$ cat src/rtl/bus_decoder_pkg.sv
// ---------------------------------------------------------------------------
// bus_decoder_pkg
// Shared types for the agent-side Avalon-MM fan-out: word/byteenable widths,
// the agent select encoding, the decoder FSM states and a helper that turns
// a select value into a one-hot agent mask (all zero for SEL_NONE).
// ---------------------------------------------------------------------------
package bus_decoder_pkg;

    localparam int NUM_AGENTS = 3;
    localparam int WORD_W     = 32;
    localparam int BE_W       = WORD_W / 8;

    typedef logic [WORD_W-1:0] word_t;
    typedef logic [BE_W-1:0]   byteen_t;

    typedef enum logic [1:0] {
        SEL_A0   = 2'd0,
        SEL_A1   = 2'd1,
        SEL_A2   = 2'd2,
        SEL_NONE = 2'd3
    } sel_t;

    typedef enum logic {
        IDLE         = 1'b0,
        READ_PENDING = 1'b1
    } dec_state_t;

    // One-hot agent mask; SEL_NONE selects nobody so every AND-OR mux
    // built from it collapses to zero for unmapped addresses.
    function automatic logic [NUM_AGENTS-1:0] sel_onehot(input sel_t sel);
        logic [NUM_AGENTS-1:0] hot;
        hot = '0;
        case (sel)
            SEL_A0:  hot = 3'b001;
            SEL_A1:  hot = 3'b010;
            SEL_A2:  hot = 3'b100;
            default: hot = 3'b000;
        endcase
        return hot;
    endfunction

endpackage

$ cat src/rtl/bus_decoder_address_decoder.sv
// ---------------------------------------------------------------------------
// address_decoder
// Purely combinational address window decoder. A window hits when
// (address & MASK) == BASE; overlapping windows resolve to the lowest index.
// Ports:
//   address  in   bus address to decode
//   sel      out  selected agent, SEL_NONE when no window hits
// ---------------------------------------------------------------------------
module address_decoder
    import bus_decoder_pkg::*;
#(
    parameter logic [31:0] AGENT0_BASE = 32'h0000_0000,
    parameter logic [31:0] AGENT1_BASE = 32'h1000_0000,
    parameter logic [31:0] AGENT2_BASE = 32'h2000_0000,
    parameter logic [31:0] AGENT0_MASK = 32'hF000_0000,
    parameter logic [31:0] AGENT1_MASK = 32'hF000_0000,
    parameter logic [31:0] AGENT2_MASK = 32'hF000_0000
) (
    input  logic [WORD_W-1:0] address,
    output sel_t              sel
);

    always_comb begin
        sel = SEL_NONE;
        if ((address & AGENT0_MASK) == AGENT0_BASE) begin
            sel = SEL_A0;
        end else if ((address & AGENT1_MASK) == AGENT1_BASE) begin
            sel = SEL_A1;
        end else if ((address & AGENT2_MASK) == AGENT2_BASE) begin
            sel = SEL_A2;
        end
    end

endmodule

$ cat src/rtl/bus_decoder.sv
// ---------------------------------------------------------------------------
// bus_decoder
// Single-host to three-agent Avalon-MM fan-out. Commands are routed
// combinationally to the agent whose window matches the address; the one
// outstanding read is tracked so its response returns from the right agent.
// Unmapped writes are acknowledged and dropped, unmapped reads are answered
// with DEFAULT_RDATA one cycle after acceptance.
// Ports:
//   clk, reset                  clock, asynchronous active-high reset
//   bus_*                       upstream agent port (from the CrossBar)
//     address/byteenable/read/write/host_to_agent in
//     agent_to_host/waitrequest/readdatavalid     out
//   agent_*[n]                  downstream host ports, one slice per agent
//     address/byteenable/read/write/host_to_agent out
//     agent_to_host/waitrequest/readdatavalid     in
// ---------------------------------------------------------------------------
module bus_decoder
    import bus_decoder_pkg::*;
#(
    parameter logic [31:0] AGENT0_BASE   = 32'h0000_0000,
    parameter logic [31:0] AGENT1_BASE   = 32'h1000_0000,
    parameter logic [31:0] AGENT2_BASE   = 32'h2000_0000,
    parameter logic [31:0] AGENT0_MASK   = 32'hF000_0000,
    parameter logic [31:0] AGENT1_MASK   = 32'hF000_0000,
    parameter logic [31:0] AGENT2_MASK   = 32'hF000_0000,
    parameter logic [31:0] DEFAULT_RDATA = 32'hDEAD_BEEF
) (
    input  logic                                 clk,
    input  logic                                 reset,
    input  logic [WORD_W-1:0]                    bus_address,
    input  logic [BE_W-1:0]                      bus_byteenable,
    input  logic                                 bus_read,
    input  logic                                 bus_write,
    input  logic [WORD_W-1:0]                    bus_host_to_agent,
    output logic [WORD_W-1:0]                    bus_agent_to_host,
    output logic                                 bus_waitrequest,
    output logic                                 bus_readdatavalid,
    output logic [NUM_AGENTS-1:0][WORD_W-1:0]    agent_address,
    output logic [NUM_AGENTS-1:0][BE_W-1:0]      agent_byteenable,
    output logic [NUM_AGENTS-1:0]                agent_read,
    output logic [NUM_AGENTS-1:0]                agent_write,
    output logic [NUM_AGENTS-1:0][WORD_W-1:0]    agent_host_to_agent,
    input  logic [NUM_AGENTS-1:0][WORD_W-1:0]    agent_agent_to_host,
    input  logic [NUM_AGENTS-1:0]                agent_waitrequest,
    input  logic [NUM_AGENTS-1:0]                agent_readdatavalid
);

    sel_t                  live_sel;
    sel_t                  sel;
    sel_t                  sel_next;
    dec_state_t            state;
    dec_state_t            state_next;
    logic [NUM_AGENTS-1:0] live_hot;
    logic [NUM_AGENTS-1:0] pend_hot;
    logic                  cmd_wait;

    address_decoder #(
        .AGENT0_BASE (AGENT0_BASE),
        .AGENT1_BASE (AGENT1_BASE),
        .AGENT2_BASE (AGENT2_BASE),
        .AGENT0_MASK (AGENT0_MASK),
        .AGENT1_MASK (AGENT1_MASK),
        .AGENT2_MASK (AGENT2_MASK)
    ) u_address_decoder (
        .address (bus_address),
        .sel     (live_sel)
    );

    always_ff @(posedge clk or posedge reset) begin
        if (reset) begin
            state <= IDLE;
            sel   <= SEL_NONE;
        end else begin
            state <= state_next;
            sel   <= sel_next;
        end
    end

    // Next state, strobe gating and response mux. Reset is folded in here
    // as well so outputs show their reset values for as long as reset is
    // held, not only from the next clock edge.
    always_comb begin
        state_next          = state;
        sel_next            = sel;
        agent_address       = '0;
        agent_byteenable    = '0;
        agent_read          = '0;
        agent_write         = '0;
        agent_host_to_agent = '0;
        bus_waitrequest     = 1'b1;
        bus_readdatavalid   = 1'b0;
        bus_agent_to_host   = '0;
        cmd_wait            = 1'b0;
        live_hot            = sel_onehot(live_sel);
        pend_hot            = sel_onehot(sel);

        if (!reset) begin
            case (state)
                IDLE: begin
                    // A simultaneous read and write keeps only the read.
                    for (int i = 0; i < NUM_AGENTS; i++) begin
                        if (live_hot[i]) begin
                            agent_address[i]       = bus_address;
                            agent_byteenable[i]    = bus_byteenable;
                            agent_host_to_agent[i] = bus_host_to_agent;
                            agent_read[i]          = bus_read;
                            agent_write[i]         = bus_write && !bus_read;
                        end
                    end
                    // Unmapped commands see no waitrequest since live_hot is zero.
                    cmd_wait        = (bus_read || bus_write) && |(live_hot & agent_waitrequest);
                    bus_waitrequest = cmd_wait;

                    if (bus_read && !cmd_wait) begin
                        if (|(live_hot & agent_readdatavalid)) begin
                            bus_readdatavalid = 1'b1;
                            for (int i = 0; i < NUM_AGENTS; i++) begin
                                if (live_hot[i]) begin
                                    bus_agent_to_host = agent_agent_to_host[i];
                                end
                            end
                        end else begin
                            sel_next   = live_sel;
                            state_next = READ_PENDING;
                        end
                    end
                end

                READ_PENDING: begin
                    if (sel == SEL_NONE) begin
                        bus_readdatavalid = 1'b1;
                        bus_agent_to_host = DEFAULT_RDATA;
                    end else begin
                        bus_readdatavalid = |(pend_hot & agent_readdatavalid);
                        for (int i = 0; i < NUM_AGENTS; i++) begin
                            if (pend_hot[i] && agent_readdatavalid[i]) begin
                                bus_agent_to_host = agent_agent_to_host[i];
                            end
                        end
                    end
                    if (bus_readdatavalid) begin
                        state_next = IDLE;
                        sel_next   = SEL_NONE;
                    end
                end

                default: begin
                    state_next = IDLE;
                    sel_next   = SEL_NONE;
                end
            endcase
        end
    end

endmodule

$ cat config.mk
export PLATFORM = asap7
export DESIGN_NAME = bus_decoder
export DESIGN_NICKNAME = d
export VERILOG_FILES = /design/src/rtl/bus_decoder_pkg.sv /design/src/rtl/bus_decoder_address_decoder.sv /design/src/rtl/bus_decoder.sv
export SDC_FILE = /design/constraint.sdc
export NUM_CORES = 1
export LEC_CHECK = 0
export BUFFER_PORTS_ARGS = -buffer_cell BUFx2_ASAP7_75t_R
export CORE_AREA = 1 1 13.4 13.6
export CORNER = TC
export CTS_CLUSTER_SIZE = 16
export DETAILED_ROUTE_END_ITERATION = 10
export DIE_AREA = 0 0 14.4 14.6
export HOLD_SLACK_MARGIN = 10.0
export PLACE_DENSITY_LB_ADDON = 0.3
export SLEW_MARGIN = 20
export SYNTH_ARGS = -nofsm -noshare
export SYNTH_HDL_FRONTEND = slang
export SYNTH_SLANG_ARGS = --single-unit
export TNS_END_PERCENT = 100
$ cat constraint.sdc
# times in ps, capacitances in fF
create_clock -name clk -period 570 [get_ports clk]
set_input_delay 85.5 -clock clk [delete_from_list [all_inputs] [get_ports clk]]
set_output_delay 85.5 -clock clk [all_outputs]
set_load 3 [all_outputs]
==> flow_summary_export.csv, run 1 <==
group,metric,value,unit
hold_path,hold_depth,1,
global_route,grt-ovfl-total,0,
synthesis,synth-simple-area-share,42.65,%
sta,setup_viol,0,
cells_and_area,stdcell_area,74.58,sq um
clock_tree,clk_latency,44,ps
floorplan,coreArea,153.6,sq um
critical_path,worst-r2r-setup-slack,327,ps
sta,finalClockSkew,0.6210,ps
routing,ant_nets,0,
floorplan,pin_count,418,
synthesis,ys_warn_count,1,
place,io_buffers,407,
floorplan,rows,46,
power,power.net_switching,0.1104,mW
power,power.share.sequential,5.9,%
critical_path,required,485,ps
cells_and_area,postLayoutCoreUtil,48.56,%
place,place_congestion,0.6302,
clock_tree,post_cts_resized,0,
sta,maxSlewViolCount,0,
outcome,status,"finished clean",
flow_run,max_cap_violations,0,
synthesis,synth_xor_area_share,0,%
floorplan,chipHeight,14.60,microns
routing,drt-pass1-iter-count,4,
power,vdd_drop_max,0.0009072,V
place,dp_hpwl,1.740,mm
synthesis,synth_top_area_cell,"AND3x1",
synthesis,synthAdderAreaFrac,0,%
synthesis,ys_seq_elements,3,
global_route,grt_max_degree,126,
power,power_density,2783,nW/um^2
clock_tree,cts_made_buffers,3,
routing,vias,6944,
power,p_leak,78.74,nW
synthesis,synth.distinct_cells,30,
sta,tightest_slew,227.7,ps
clock_tree,cts_hold_buf,0,
cells_and_area,syn2layout_area_growth,57.87,%
sta,relSlewSlack,28.85,%
clock_tree,cts_sinks,3,
floorplan,die_area,210.2,sq um
global_route,grt_pass1_wl,3.226,mm
critical_path,r2r_end,"sel[0]$_DFFE_PP1P_",
clock_tree,cts_setup_buffers,0,
synthesis,yosysSeqAreaShare,2.407,%
place,dp_worst_setup_slack,104.8,ps
sta,hold_violations,0,
global_route,grt_use_total,11.60,%
critical_path,crit_arrival,402,ps
hold_path,hold_path_class,"reg2reg",
cells_and_area,antenna_cells,0,
hold_path,hold_end,"sel[0]$_DFFE_PP1P_",
power,p_int,0.09703,mW
critical_path,crit_path_end_kind,"output port",
floorplan,fp.dieW,14.40,microns
hold_path,min-delay-start,"sel[0]$_DFFE_PP1P_",
clock_tree,htreeDepth,1,
clock_tree,clockBufferDepth,2,
critical_path,critPathMaxFanout,32,
power,power_frac_comb,87.2,%
synthesis,syn-instance-count,458,
synthesis,synth.cell_area,47.24,sq um
synthesis,synth-compound-area-share,39.88,%
sta,finalSetupTns,0,ps
place,placed_cells,891,
synthesis,synth_area_per_cell,0.1031,sq um
clock_tree,root_buffer,"BUFx4",
routing,via_per_inst,7.759,
place,placed_area,74.20,sq um
critical_path,critPathLaunchType,"flip-flop",
power,swShare,53.21,%
floorplan,initial_utilization,30.76,%
clock_tree,path_clk_slew,10,ps
power,p_clk_share,6.9,%
sta,rsz0062_at_grt,"no",
global_route,first_global_vias,6026,
cells_and_area,layout-drive-gt1-share,63.14,%
clock_tree,cts_tree,"done",
critical_path,r2r_cells,5,
critical_path,reg2reg_from,"sel[1]$_DFFE_PP1P_",
cells_and_area,stdcell_count,895,
routing,drc_errors,0,
sta,fin_crit,487.8,ps
routing,post_drt_wl_per_cell,2.505,microns
synthesis,synth_top_area_share,37.41,%
cells_and_area,nNetsFinal,978,
routing,drt_iter0_drc,512,
synthesis,synth.area.top_cells,"AND3x1, AO222x2, BUFx2",
sta,fin_crit_sh,85.58,%
sta,fin_ws,82.18,ps
critical_path,path_class,"reg2out",
synthesis,synth_comb_area_leader,"simple AND/OR/NAND/NOR gates",
routing,totalWireLength,2.242,mm
sta,fmax,2050,MHz
## metal layers
| layer | wire [microns] | global-route usage, % | vias up | part of all wire, % |
|---|---|---|---|---|
| M5 | 240 | 6.976 | 0 | 11 |
| M6 | 0 | 0 | 0 | 0 |
| M3 | 898 | 19.17 | 832 | 40 |
| M2 | 683 | 24.77 | 3331 | 30 |
| M7 | 0 | 0 | - | 0 |
| M1 | - | - | 2547 | - |
| M4 | 420 | 6.637 | 234 | 19 |
## worst max-delay path by stage
| stage | start | endpoint | cells after the start |
|---|---|---|---|
| finish | sel[0]$_DFFE_PP1P_ | bus_agent_to_host[21] | 6 |
| floorplan | reset | agent_address[25] | 6 |
| global route | sel[0]$_DFFE_PP1P_ | bus_agent_to_host[18] | 6 |
| detailed placement | bus_address[29] | bus_waitrequest | 8 |
| global placement | bus_address[30] | bus_waitrequest | 8 |
| CTS | sel[0]$_DFFE_PP1P_ | bus_agent_to_host[21] | 6 |
## sequential cells by signal, summed over array words and instances (netlist names)
name	cells
sel	2
state	1
## worst max-delay path, cell delays in order (launching register included)
cell,delay (ps)
DFFASRHQNx1,79
INVx1,22
AND3x1,113
AO221x1,58
AO21x1,18
AO32x2,28
BUFx2,25
## synth_stat cells, drive strengths merged
| master | number |
|---|---|
| AND3 | 204 |
| BUF | 84 |
| AO222 | 40 |
| AO32 | 32 |
| AO21 | 27 |
| AO221 | 26 |
| AND2 | 10 |
| INV | 9 |
| AOI221 | 3 |
| DFFASRHQN | 3 |
| NOR2 | 3 |
| OA21 | 3 |
| AO22 | 2 |
| AOI21 | 2 |
| NAND2 | 2 |
| OR3 | 2 |
| AND4 | 1 |
| AND5 | 1 |
| NOR3 | 1 |
| OA211 | 1 |
| TIEHI | 1 |
| TIELO | 1 |
## area by class of cell
type	count	area, sq um
clock buffers	4	0.3791
fillers	849	79.01
inverters	9	0.4228
multi-input cells	360	38.99
flip-flops and latches	3	1.137
well taps	92	2.683
tie cells	13	0.5686
repair buffers	414	30.40
## power groups by stage
stage	combinational, mW	clock, mW	sequential, mW
2_1_floorplan	0.136	0	0.00886
3_3_place_gp	0.179	0	0.0124
3_5_place_dp	0.179	0	0.0123
4_1_cts	0.180	0.0146	0.0122
5_1_grt	0.188	0.0151	0.0125
6_report	0.181	0.0143	0.0122
## stage by stage
stage	power, mW	hold WS, ps
2_1_floorplan	0.1445	69.14
3_3_place_gp	0.1915	74.33
3_5_place_dp	0.1918	74.38
4_1_cts	0.2068	74.55
5_1_grt	0.2155	77.03
6_report	0.2075	75.02
## placed cells by master (no fill, tap or decap), types with 6 or more instances in the layout
cell type / instances
BUFx2: 408
AND3x1: 202
AO222x2: 40
AO32x2: 29
AO21x1: 27
AO221x1: 26
TIELOx1: 10
AND2x2: 8
INVx1: 7
BUFx3: 6
## cells by family (layout without fill, tap and decap cells)
| group | count (synthesis) | count (layout) |
|---|---|---|
| DFF | 3 | 3 |
| AOI/OAI and AO/OA | 136 | 136 |
| buffers and inverters | 93 | 427 |
| other | 2 | 13 |
| and+or+nand+nor | 224 | 224 |
Note: power is estimated with default switching activity, not from simulation.
==> inputs of run 2 (changes only) <==
--- a/config.mk
+++ b/config.mk
@@ -5,12 +5,12 @@
 export SDC_FILE = /design/constraint.sdc
 export NUM_CORES = 1
 export LEC_CHECK = 0
+export ABC_AREA = 1
 export BUFFER_PORTS_ARGS = -buffer_cell BUFx2_ASAP7_75t_R
-export CORE_AREA = 1 1 13.4 13.6
+export CORE_UTILIZATION = 40
 export CORNER = TC
 export CTS_CLUSTER_SIZE = 16
 export DETAILED_ROUTE_END_ITERATION = 10
-export DIE_AREA = 0 0 14.4 14.6
 export HOLD_SLACK_MARGIN = 10.0
 export PLACE_DENSITY_LB_ADDON = 0.3
 export SLEW_MARGIN = 20
==> flow_summary_export.csv, run 2 <==
group,metric,value,unit
synthesis,ys_warn_count,1,
critical_path,worst-r2r-setup-slack,239,ps
power,power_frac_comb,88.2,%
routing,drc_errors,0,
cells_and_area,reg_top3,"sel (2), state (1)",
sta,fin_crit,503.4,ps
clock_tree,cts_made_buffers,3,
global_route,grt-ovfl-total,0,
synthesis,synth.distinct_cells,28,
power,p_leak,96.07,nW
power,p_clk_share,7.4,%
global_route,first_global_vias,7563,
power,swShare,59.06,%
floorplan,fp.dieW,14.80,microns
floorplan,chipHeight,14.80,microns
clock_tree,clk_latency,44,ps
floorplan,die_area,219.1,sq um
cells_and_area,top_register,"sel",
flow_run,max_cap_violations,0,
place,io_buffers,407,
place,place_congestion,0.6557,
routing,drt-pass1-iter-count,4,
power,power.share.sequential,4.4,%
global_route,grt_max_degree,134,
synthesis,synth.cell_area,65.57,sq um
synthesis,synth_comb_area_leader,"simple AND/OR/NAND/NOR gates",
critical_path,critPathLaunchType,"input port",
sta,finalSetupTns,0,ps
clock_tree,cts_tree,"done",
sta,fmax,1987,MHz
power,power.net_switching,0.1153,mW
clock_tree,cts_sinks,3,
hold_path,hold_path_class,"reg2reg",
routing,vias,8116,
critical_path,crit_path_end_kind,"output port",
synthesis,synth_top_area_share,26.82,%
routing,post_drt_wl_per_cell,2.525,microns
clock_tree,htreeDepth,1,
floorplan,initial_utilization,40.54,%
cells_and_area,stdcell_area,93.79,sq um
synthesis,synth_ff_type,"DFFASRHQNx1",
synthesis,synth-simple-area-share,57.91,%
sta,fin_crit_sh,88.31,%
synthesis,synth-compound-area-share,28.44,%
synthesis,synth_area_per_cell,0.1009,sq um
cells_and_area,syn2layout_area_growth,43.05,%
critical_path,required,485,ps
cells_and_area,antenna_cells,0,
synthesis,synthAdderAreaFrac,0,%
synthesis,yosysSeqAreaShare,1.734,%
cells_and_area,final_common_cell,"BUFx2",
clock_tree,root_buffer,"BUFx4",
sta,finalHoldWorstSlack,90.97,ps
sta,finalClockSkew,0.9676,ps
critical_path,critPathMaxFanout,29,
cells_and_area,mostFrequentLayoutCells,"BUFx2, AND3x1, AND2x2",
synthesis,synth.area.top_cells,"AND3x1, AND2x2, BUFx2",
routing,totalWireLength,2.762,mm
power,p_int,0.07985,mW
sta,relSlewSlack,32.07,%
sta,setup_viol,0,
clock_tree,cts_hold_buf,0,
floorplan,rows,47,
cells_and_area,largest_register_ffs,2,
critical_path,crit_arrival,418,ps
power,power_density,2082,nW/um^2
cells_and_area,nNetsFinal,1175,
sta,tightest_slew,217.4,ps
synthesis,synth_top_area_cell,"AND3x1",
sta,hold_violations,0,
critical_path,path_class,"in2out",
clock_tree,clockBufferDepth,2,
sta,maxSlewViolCount,0,
synthesis,netlist_top_cells_count,"AND3x1, AND2x2, BUFx2",
clock_tree,cts_setup_buffers,0,
place,dp_hpwl,2.167,mm
synthesis,ys_seq_elements,3,
place,placed_cells,1090,
cells_and_area,stdcell_count,1094,
floorplan,pin_count,418,
cells_and_area,postLayoutCoreUtil,58.00,%
routing,drt_iter0_drc,197,
outcome,status,"finished clean",
floorplan,coreArea,161.7,sq um
global_route,grt_use_total,14.50,%
sta,rsz0062_at_grt,"no",
clock_tree,post_cts_resized,0,
place,placed_area,93.41,sq um
cells_and_area,fillCellCount,959,
synthesis,syn-instance-count,650,
routing,via_per_inst,7.419,
global_route,grt_pass1_wl,3.989,mm
synthesis,async_flop_share,100.0,%
power,vdd_drop_max,0.001474,V
clock_tree,path_clk_slew,10,ps
cells_and_area,layout-drive-gt1-share,52.50,%
routing,ant_nets,0,
synthesis,synth_xor_area_share,0,%
synthesis,synth_most_common_cell,"AND3x1",
==> run 2: cell count changes in the layout (fill, tap and decap cells not counted), sizes merged, moves of 17 or more <==
cell	before	now
AO32	32	1
AO222	40	0
AOI21	2	37
NAND3	0	35
OAI21	0	26
AND2	10	89
AO21	27	10
NOR2	3	47
AOI211	0	32
==> run 2: area by class of cell <==
class	count	area, sq um	share of cell area (%)
clock buffer	4	0.3791	0.4042
inverter	19	0.9040	0.9638
multi-input combinational	537	56.61	60.36
sequential	3	1.137	1.212
tap	94	2.741	2.922
tie	13	0.5686	0.6062
timing repair buffer	424	31.45	33.53
==> run 2: kinds of logic after synthesis <==
family / after synthesis
AOI/OAI and AO/OA: 139
buffers and inverters: 108
DFF: 3
other: 2
and+or+nand+nor: 398
==> run 2: power by group through the flow <==
stage | Sequential (mW) | Combinational, mW | Clock [mW]
finish | 0.00862 | 0.172 | 0.0144
global route | 0.00878 | 0.179 | 0.0151
CTS | 0.00865 | 0.172 | 0.0145
detailed placement | 0.00876 | 0.172 | 0
global placement | 0.00869 | 0.171 | 0
floorplan | 0.00824 | 0.126 | 0
==> run 2: path summary, 6_finish.rpt <==
kind                                         endpoint               start  cells past startpoint
worst max-delay path            bus_agent_to_host[12]     bus_address[30]                     10
worst min-delay path               sel[1]$_DFFE_PP1P_  sel[1]$_DFFE_PP1P_                      3
worst max register to register     sel[0]$_DFFE_PP1P_  sel[0]$_DFFE_PP1P_                      7
worst min register to register     sel[1]$_DFFE_PP1P_  sel[1]$_DFFE_PP1P_                      3
max in group asynchronous          sel[0]$_DFFE_PP1P_               reset                      3
min in group asynchronous           state$_DFFE_PP0N_               reset                      3
==> run 2: worst max-delay path, cell delays in order <==
cell and delay, ps:
BUFx2 18, NOR2x2 51, INVx1 49, NOR2x2 53, BUFx3 47, AOI211x1 28
NOR2x1 18, NAND3x1 13, AOI21x1 17, BUFx2 31
==> run 2: layer usage <==
metal  global-route usage (%)  routed length (microns)  vias to the layer above
M3                      25.34                     1126                      906
M2                      28.41                      815                     3958
M6                          0                        0                        0
M7                          0                        0                        -
M4                      11.11                      574                      250
M5                      6.975                      245                        0
M1                          -                        -                     3002
==> run 2: metrics by stage <==
step           power [mW]  setup slack, ps
5_1_grt            0.2032            55.01
4_1_cts            0.1950            72.13
6_report           0.1953            66.62
3_3_place_gp       0.1799            77.62
3_5_place_dp       0.1803            72.76
2_1_floorplan      0.1338            211.2
==> inputs of run 3 (changes only) <==
--- a/config.mk
+++ b/config.mk
@@ -6,7 +6,9 @@
 export NUM_CORES = 1
 export LEC_CHECK = 0
 export ABC_AREA = 1
+export ABC_CLOCK_PERIOD_IN_PS = 570
 export BUFFER_PORTS_ARGS = -buffer_cell BUFx2_ASAP7_75t_R
+export CORE_ASPECT_RATIO = 1.4
 export CORE_UTILIZATION = 40
 export CORNER = TC
 export CTS_CLUSTER_SIZE = 16
==> flow_summary_export.csv, run 3 (synthesis gave the netlist of run 2 again) <==
group,metric,value,unit
place,placed_cells,1103,
power,power_density,2082,nW/um^2
place,dp_hpwl,2.190,mm
critical_path,critPathLaunchType,"input port",
sta,fin_crit_sh,86.65,%
outcome,status,"finished, violations left",
global_route,grt_max_degree,134,
routing,m4WireLength,563,microns
routing,vias,8030,
hold_path,hold_path_class,"reg2reg",
routing,ant_nets,0,
place,placed_area,93.56,sq um
outcome,violations,"max-slew violations",
routing,totalWireLength,2.771,mm
critical_path,path_class,"in2out",
global_route,grt_pass1_wl,4.062,mm
routing,wl_m3,1.167,mm
floorplan,pin_count,418,
cells_and_area,mostFrequentLayoutCells,"BUFx2, AND3x1, AND2x2",
clock_tree,path_clk_slew,10,ps
sta,rsz0062_at_grt,"no",
clock_tree,cts_tree,"done",
routing,via_per_inst,7.254,
critical_path,reg2reg_from,"sel[1]$_DFFE_PP1P_",
clock_tree,cts_setup_buffers,0,
sta,tightest_slew,325.9,ps
sta,hold_violations,0,
global_route,first_global_vias,7510,
cells_and_area,reg_top3,"sel (2), state (1)",
sta,maxSlewViolCount,30,
cells_and_area,regArea,1.137,sq um
cells_and_area,multi_input_area,56.61,sq um
critical_path,crit_arrival,408,ps
clock_tree,cts_made_buffers,3,
cells_and_area,layout-drive-gt1-share,52.36,%
floorplan,rows,55,
hold_path,hold_depth,3,
clock_tree,post_cts_resized,0,
clock_tree,cts_sinks,3,
floorplan,initial_utilization,41.09,%
critical_path,crit_start,"bus_address[28]",
routing,m2Wirelength,822,microns
floorplan,coreArea,159.6,sq um
flow_run,max_cap_violations,0,
floorplan,die_area,219.8,sq um
critical_path,r2r_cells,8,
place,io_buffers,407,
cells_and_area,top_register,"sel",
routing,drt-pass1-iter-count,4,
routing,drt_iter0_drc,204,
critical_path,endpoint,"bus_agent_to_host[28]",
clock_tree,htreeDepth,1,
global_route,grt-ovfl-total,0,
routing,drc_errors,0,
critical_path,required,485,ps
routing,post_drt_wl_per_cell,2.503,microns
critical_path,critPathMaxFanout,34,
clock_tree,root_buffer,"BUFx4",
critical_path,crit_path_end_kind,"output port",
cells_and_area,postLayoutCoreUtil,58.87,%
clock_tree,clockBufferDepth,2,
cells_and_area,stdcell_count,1107,
place,place_congestion,0.6651,
sta,setup_viol,0,
power,vdd_drop_max,0.001388,V
sta,relSlewSlack,-1.853,%
sta,finalClockSkew,0.7048,ps
cells_and_area,stdcell_area,93.94,sq um
cells_and_area,largest_register_ffs,2,
sta,finalSetupTns,0,ps
power,p_leak,95.39,nW
cells_and_area,fillCellCount,980,
cells_and_area,antenna_cells,0,
critical_path,r2r_end,"sel[0]$_DFFE_PP1P_",
cells_and_area,nNetsFinal,1172,
sta,fin_crit,493.9,ps
floorplan,chipHeight,17.15,microns
clock_tree,clk_latency,44,ps
floorplan,fp.dieW,12.82,microns
clock_tree,cts_hold_buf,0,
cells_and_area,final_common_cell,"BUFx2",
sta,fmax,2025,MHz
global_route,grt_use_total,14.30,%
critical_path,worst-r2r-setup-slack,271,ps
hold_path,min-delay-start,"sel[1]$_DFFE_PP1P_",
cells_and_area,syn2layout_area_growth,43.27,%
-- run 3: layer usage --
metal	part of all wire [%]	track usage, %	vias to the layer above
M1	-	-	2996
M2	30	27.20	3996
M3	42	25.32	828
M4	20	11.79	210
M5	7.8	6.685	0
M6	0	0	0
M7	0	0	-
-- run 3: critical path, cell delays in order --
cell     delay [ps]
BUFx2            23
INVx2            15
NOR2x2           12
BUFx3            49
AND3x1           46
NOR3x1           21
BUFx6f           34
NAND3x1          43
AOI21x1          14
BUFx2            32
-- run 3: area by class of cell --
cell class                      instances  area share (%)
Multi-Input combinational cell        537           60.27
Timing Repair Buffer                  421           33.14
Inverter                               19          0.9623
Tie cell                               13          0.6053
Clock buffer                            4          0.4035
Sequential cell                         3           1.211
Tap cell                              110           3.415
-- run 3: through the flow --
stage / hold WS (ps) / worst slack, ps / power (mW)
detailed placement: 90.32 / 89.94 / 0.1806
global route: 92.92 / 69.69 / 0.2030
CTS: 90.35 / 89.90 / 0.1951
finish: 89.38 / 76.10 / 0.1956
global placement: 87.58 / 95.13 / 0.1800
floorplan: 83.72 / 211.2 / 0.1338
-- run 3: report_power, final --
part | internal [mW] | total, mW | switching [mW]
Clock | 0.0110 | 0.0142 | 0.00321
Sequential | 0.00720 | 0.00865 | 0.00146
Combinational | 0.0623 | 0.173 | 0.110
Total | 0.0805 | 0.196 | 0.115
-- run 3: worst min path at each step --
| stage | endpoint | slack (ps) |
|---|---|---|
| 6_report | sel[1]$_DFFE_PP1P_ | 89 |
| 5_1_grt | sel[1]$_DFFE_PP1P_ | 93 |
| 4_1_cts | sel[1]$_DFFE_PP1P_ | 90 |
| 3_5_place_dp | sel[1]$_DFFE_PP1P_ | 90 |
| 3_3_place_gp | sel[1]$_DFFE_PP1P_ | 88 |
| 2_1_floorplan | sel[1]$_DFFE_PP1P_ | 84 |
